--- config.mk ---
export PLATFORM = asap7
export DESIGN_NAME = lfsr_rand_gen
export DESIGN_NICKNAME = d
export VERILOG_FILES = /design/src/rtl/lfsr_rand_gen.sv
export SDC_FILE = /design/constraint.sdc
export NUM_CORES = 1
export LEC_CHECK = 0
export BUFFER_PORTS_ARGS = -buffer_cell BUFx2_ASAP7_75t_R
export CAP_MARGIN = 0
export CORE_UTILIZATION = 30
export CORNER = TC
export CTS_BUF_LIST = BUFx16f_ASAP7_75t_R
export DETAILED_ROUTE_END_ITERATION = 7
export MAX_ROUTING_LAYER = M5
export SETUP_SLACK_MARGIN = 15.0
export SYNTH_ARGS = -nofsm -noshare
export SYNTH_HDL_FRONTEND = slang
export SYNTH_SLANG_ARGS = --single-unit
--- constraint.sdc ---
# times in ps, capacitances in fF
create_clock -name clk -period 373 [get_ports clk]
set_input_delay 0 -clock clk [delete_from_list [all_inputs] [get_ports clk]]
set_output_delay 0 -clock clk [all_outputs]
set_load 2 [all_outputs]
--- src/rtl/lfsr_rand_gen.sv ---
// Galois LFSR random source with bounded req/valid draw by rejection sampling; LFSR_PERIOD_CNT_EN adds wrap/period.
// Latency req accept -> rand_valid = draws+1 (1 for range 0); req/range are ignored while ready is low.
module lfsr_rand_gen #(
  parameter int               WIDTH        = 10,
  parameter logic [WIDTH-1:0] TAPS         = 10'h204,
  parameter logic [WIDTH-1:0] DEFAULT_SEED = 10'h001,
  parameter int               OUT_W        = 8,
  parameter int               MAX_TRIES    = 4
) (
  input  logic             clk,
  input  logic             rst_n,
  input  logic             en,
  input  logic             load,
  input  logic [WIDTH-1:0] seed,
  input  logic             req,
  input  logic [OUT_W-1:0] range,
  output logic             ready,
  output logic             rand_valid,
  output logic [OUT_W-1:0] rand_out,
  output logic [WIDTH-1:0] state,
  output logic [2:0]       retry_cnt
`ifdef LFSR_PERIOD_CNT_EN
  ,
  output logic             wrap,
  output logic [WIDTH-1:0] period
`endif
);

  typedef enum logic [1:0] {IDLE, DRAW, DONE} fsm_t;

  localparam logic [OUT_W-1:0] ONE_O = OUT_W'(1);

  fsm_t             fsm_q, fsm_d;
  logic [OUT_W-1:0] rng_q, rng_d;
  logic [OUT_W-1:0] msk_q, msk_d;
  logic [OUT_W-1:0] res_q, res_d;
  logic [2:0]       tries_q, tries_d;
  logic [2:0]       cnt_q, cnt_d;
  logic [WIDTH-1:0] lfsr_nxt;
  logic [WIDTH-1:0] seed_eff;
  logic [OUT_W-1:0] cand;
  logic             step;
  logic             last_try;

  // Smallest power of two >= r, minus one: smear the top set bit of r-1 downward.
  function automatic logic [OUT_W-1:0] pow2_mask(input logic [OUT_W-1:0] r);
    logic [OUT_W-1:0] m;
    m = (r == '0) ? '0 : (r - ONE_O);
    for (int i = 1; i < OUT_W; i = i * 2) begin
      m = m | (m >> i);
    end
    return m;
  endfunction

  assign lfsr_nxt = (state >> 1) ^ (state[0] ? TAPS : '0);
  assign seed_eff = (seed == '0) ? DEFAULT_SEED : seed;
  assign step     = !load && ((fsm_q == IDLE && en) || fsm_q == DRAW);
  assign cand     = state[OUT_W-1:0] & msk_q;
  assign last_try = (tries_q + 3'd1) == 3'(MAX_TRIES);

  always_comb begin
    fsm_d   = fsm_q;
    rng_d   = rng_q;
    msk_d   = msk_q;
    res_d   = res_q;
    tries_d = tries_q;
    cnt_d   = cnt_q;
    if (load) begin
      fsm_d = IDLE;
    end else begin
      case (fsm_q)
        IDLE: begin
          if (req) begin
            rng_d   = range;
            msk_d   = pow2_mask(range);
            tries_d = '0;
            if (range == '0) begin
              res_d = '0;
              cnt_d = '0;
              fsm_d = DONE;
            end else begin
              fsm_d = DRAW;
            end
          end
        end
        DRAW: begin
          tries_d = tries_q + 3'd1;
          if (cand < rng_q) begin
            res_d = cand;
            cnt_d = tries_q + 3'd1;
            fsm_d = DONE;
          end else if (last_try) begin
            // cand <= mask < 2*range, so one subtraction lands in [0, range)
            res_d = cand - rng_q;
            cnt_d = tries_q + 3'd1;
            fsm_d = DONE;
          end
        end
        DONE:    fsm_d = IDLE;
        default: fsm_d = IDLE;
      endcase
    end
  end

  always_ff @(posedge clk or negedge rst_n) begin
    if (!rst_n) begin
      fsm_q   <= IDLE;
      rng_q   <= '0;
      msk_q   <= '0;
      res_q   <= '0;
      tries_q <= '0;
      cnt_q   <= '0;
      state   <= DEFAULT_SEED;
    end else begin
      fsm_q   <= fsm_d;
      rng_q   <= rng_d;
      msk_q   <= msk_d;
      res_q   <= res_d;
      tries_q <= tries_d;
      cnt_q   <= cnt_d;
      if (load) begin
        state <= seed_eff;
      end else if (step) begin
        state <= lfsr_nxt;
      end
    end
  end

  assign ready      = (fsm_q == IDLE);
  assign rand_valid = (fsm_q == DONE);
  assign rand_out   = res_q;
  assign retry_cnt  = cnt_q;

`ifdef LFSR_PERIOD_CNT_EN
  logic [WIDTH-1:0] seed_ref;
  logic [WIDTH-1:0] step_cnt;

  assign wrap = step && (lfsr_nxt == seed_ref);

  always_ff @(posedge clk or negedge rst_n) begin
    if (!rst_n) begin
      seed_ref <= DEFAULT_SEED;
      step_cnt <= '0;
      period   <= '0;
    end else if (load) begin
      seed_ref <= seed_eff;
      step_cnt <= '0;
    end else if (step) begin
      if (wrap) begin
        period   <= step_cnt + 1'b1;
        step_cnt <= '0;
      end else begin
        step_cnt <= step_cnt + 1'b1;
      end
    end
  end
`endif

endmodule

==> metrics.txt <==
# TYPE chip_impl_metric gauge
chip_impl_info{name="synthTopCellsByArea",value="DFFASRHQNx1 (41%), AO21x1 (6.1%), NAND2x1 (4.7%)"} 1
chip_impl_metric{name="floorplan.core_area",unit="um^2"} 126
chip_impl_metric{name="number_of_buffers_inserted_during_clock_tree_synthesis",unit=""} 5
chip_impl_metric{name="cts_num_sinks",unit=""} 42
chip_impl_metric{name="buffer_ports.inserted",unit=""} 45
chip_impl_metric{name="power.switching_fraction",unit="%"} 37.9
chip_impl_metric{name="final-seq-area",unit="um^2"} 15.9
chip_impl_metric{name="static-leakage-power",unit="nW"} 34.8
chip_impl_metric{name="grt-ovfl-total",unit=""} 0
chip_impl_metric{name="fmax",unit="MHz"} 2830
chip_impl_metric{name="comb_power_share",unit="%"} 48.8
chip_impl_info{name="layout_commonest_cell",value="BUFx2"} 1
chip_impl_metric{name="synth.distinct_cells",unit=""} 33
chip_impl_info{name="netlist.top_cell.by_area",value="DFFASRHQNx1"} 1
chip_impl_info{name="synth_ff_type",value="DFFASRHQNx1"} 1
chip_impl_metric{name="synth_seq_cells",unit=""} 42
chip_impl_info{name="worst_setup_path_start_kind",value="register"} 1
chip_impl_metric{name="dieArea",unit="um^2"} 179
chip_impl_metric{name="die_x",unit="um"} 13.4
chip_impl_metric{name="post-route-drc-count",unit=""} 0
chip_impl_metric{name="effective_utilization_at_floorplan",unit="%"} 31.0
chip_impl_metric{name="synth_top_area_share",unit="%"} 40.9
chip_impl_metric{name="relSlewSlack",unit="%"} 41.5
chip_impl_metric{name="p_int",unit="uW"} 450
chip_impl_metric{name="drt_iter0_drc",unit=""} 66
chip_impl_info{name="rsz0062_at_grt",value="yes"} 1
chip_impl_metric{name="critical_path.max_fanout",unit=""} 3
chip_impl_metric{name="vias",unit=""} 3008
chip_impl_metric{name="setup-tns-final",unit="ps"} 0
chip_impl_metric{name="yosys_warnings",unit=""} 1
chip_impl_metric{name="top_level_ports",unit=""} 46
chip_impl_info{name="layout_common_cells",value="BUFx2 (71), DFFASRHQNx1 (42), TIEHIx1 (42)"} 1
chip_impl_metric{name="power.clock.fraction",unit="%"} 20.7
chip_impl_metric{name="cts.htree.levels",unit=""} 2
chip_impl_metric{name="synth_seq_area_share",unit="%"} 40.9
chip_impl_metric{name="maxCapViolCount",unit=""} 0
chip_impl_metric{name="die_h",unit="um"} 13.4
chip_impl_metric{name="nNetsFinal",unit=""} 427
chip_impl_metric{name="max-vdd-ir-drop",unit="mV"} 3.35
chip_impl_metric{name="async_flop_share",unit="%"} 100
chip_impl_metric{name="final_antenna_violating_net_count",unit=""} 0
chip_impl_metric{name="syn_to_final_growth",unit="%"} 28.6
chip_impl_metric{name="final_layout_size_suffix_gt1_share",unit="%"} 37.2
chip_impl_metric{name="cts-root-to-sink-buffers",unit=""} 2
chip_impl_metric{name="final_routed_wire_length_divided_by_cell_count",unit="um"} 1.79
chip_impl_metric{name="std_cell_rows",unit=""} 41
chip_impl_metric{name="grt_pass1_wl",unit="um"} 1370
chip_impl_metric{name="gp_congestion",unit=""} 0.602
chip_impl_metric{name="multi_input_comb_area",unit="um^2"} 20.1
chip_impl_info{name="tritoncts",value="built"} 1
chip_impl_metric{name="clk_pin_slew_worst_paths",unit="ps"} 12
chip_impl_metric{name="critical_path_required",unit="ps"} 397
chip_impl_metric{name="cts-resized-gates",unit=""} 0
chip_impl_metric{name="synthesized_netlist_cell_count",unit=""} 284
chip_impl_metric{name="final_core_util",unit="%"} 39.8
chip_impl_metric{name="powerDensity",unit="nW/um^2"} 14500
chip_impl_metric{name="seqPwrFrac",unit="%"} 30.5
chip_impl_metric{name="overall_global_routing_usage",unit="%"} 7.85
chip_impl_metric{name="dp_hpwl",unit="um"} 664
chip_impl_metric{name="final.fill_count",unit=""} 641
chip_impl_info{name="cp-end-kind",value="register"} 1
chip_impl_metric{name="total_switching_power",unit="uW"} 274
chip_impl_metric{name="final_setup_violation_count",unit=""} 0
chip_impl_metric{name="syn-mean-instance-area",unit="um^2"} 0.137
chip_impl_info{name="hold_path_class",value="primary input to register"} 1
chip_impl_metric{name="max_slew.worst_pin.slew",unit="ps"} 187
chip_impl_metric{name="drt_first_pass_iters",unit=""} 3
chip_impl_metric{name="timing.critical_path.arrival",unit="ps"} 377
chip_impl_metric{name="finalMaxSlewViolations",unit=""} 0
chip_impl_metric{name="diodes",unit=""} 0
chip_impl_metric{name="routed_wirelength",unit="um"} 870
chip_impl_metric{name="drt-vias-per-instance",unit=""} 6.20
chip_impl_metric{name="via_count_of_the_first_global_routing_pass",unit=""} 2774
chip_impl_metric{name="worst_skew_pair.late_latency",unit="ps"} 43
chip_impl_metric{name="synthesis.area",unit="um^2"} 38.9
chip_impl_info{name="status",value="complete, no violations"} 1
chip_impl_metric{name="grt_start_max_net_pins",unit=""} 43
chip_impl_info{name="clockRootBuffer",value="BUFx16f"} 1
chip_impl_metric{name="period_needed",unit="ps"} 353
chip_impl_metric{name="final.setup_skew",unit="ps"} 3.92
chip_impl_metric{name="finalHoldViolCount",unit=""} 0
chip_impl_metric{name="period_share",unit="%"} 94.6
chip_impl_metric{name="p_total",unit="uW"} 724
chip_impl_info{name="timing.setup.critical_path_class",value="register to register"} 1
power groups by stage:
stage	clock [mW]	sequential (mW)	combinational, mW
after CTS	0.152	0.221	0.351
after global placement	0	0.223	0.340
after detailed placement	0	0.224	0.342
after global routing	0.156	0.224	0.372
after floorplan	0	0.217	0.285
final	0.150	0.221	0.354
Yosys cell counts (all sizes together), types with 8 or more instances:
cell and instances:
NOR2 19, OR2 9, OA21 14, INV 38, AO21 27, AND3 8, OR3 11, BUF 12
OR4 8, AND2 9, OA211 12, NAND2 21, DFFASRHQN 42, XNOR2 8, OAI21 13
cells by family after synthesis:
family	share of synthesized area, %
xor+xnor	4.12
flops	40.9
other cells	0.112
fa+ha+maj	1.39
compound gates	26.0
buf+inv	7.20
simple gates	20.2
final timing paths:
check                                    startpoint                        to  slack (ps)  depth (start not counted)
max                            state[0]$_DFFE_PN1P_   rand_out[5]$_DFFE_PN0P_          20                         10
min                                        range[4]      rng_q[4]$_DFFE_PN0P_           2                          3
max reg2reg                    state[0]$_DFFE_PN1P_   rand_out[5]$_DFFE_PN0P_          20                         10
min reg2reg                retry_cnt[0]$_DFFE_PN0P_  retry_cnt[0]$_DFFE_PN0P_          56                          1
max in group asynchronous                     rst_n      state[0]$_DFFE_PN1P_         282                          2
min in group asynchronous                     rst_n    tries_q[1]$_DFFE_PN0P_           8                          2
repair_timing:
action	4_1_cts	5_1_grt
hold buffers	26	0
pin swaps	3	2
setup buffers	3	3
endpoints found under the hold margin	33	0
endpoints found under the setup margin	2	7
per-layer routing:
| layer | up-vias | GRT usage [%] | wire length (um) |
|---|---|---|---|
| M1 | 1171 | - | - |
| M2 | 1663 | 14.3 | 351 |
| M3 | 148 | 11.7 | 420 |
| M4 | 26 | 1.69 | 69 |
| M5 | 0 | 1.75 | 28 |
| M6 | 0 | - | 0 |
| M7 | - | - | 0 |
through the flow:
stage	cell area [um^2]	std cells	hold slack (ps)	setup WS, ps
3_5_place_dp	45.7	445	25.1	5.67
4_1_cts	49.7	482	0.203	9.47
2_1_floorplan	40.7	325	-26.7	12.5
5_1_grt	50.0	485	2.50	9.51
6_report	50.0	485	1.54	20.1
3_3_place_gp	45.7	445	25.1	14.1
critical path, stage by stage (launching register included):
cell and delay, ps:
DFFASRHQNx1 62, NOR2x1 20, NOR2x1 19, FAx1 42
INVx1 23, FAx1 36, OA22x2 34, AO32x1 26
XNOR2x2 37, NAND2x1 10, AO32x1 25
state kept, by name (all words and copies together), names as in the netlist:
register and cells:
fsm_q 2, rand_out 8, rng_q 8, state 10, retry_cnt 3, msk_q 8
tries_q 3
layout make-up:
cell class / count / area share (%)
timing repair buffer: 82 / 12.4
sequential: 42 / 31.8
clock inverter: 3 / 0.379
inverter: 38 / 3.50
tie: 42 / 3.67
multi-input combinational: 191 / 40.2
tap: 82 / 4.78
clock buffer: 5 / 3.21
Power figures use the tool's default switching activity.
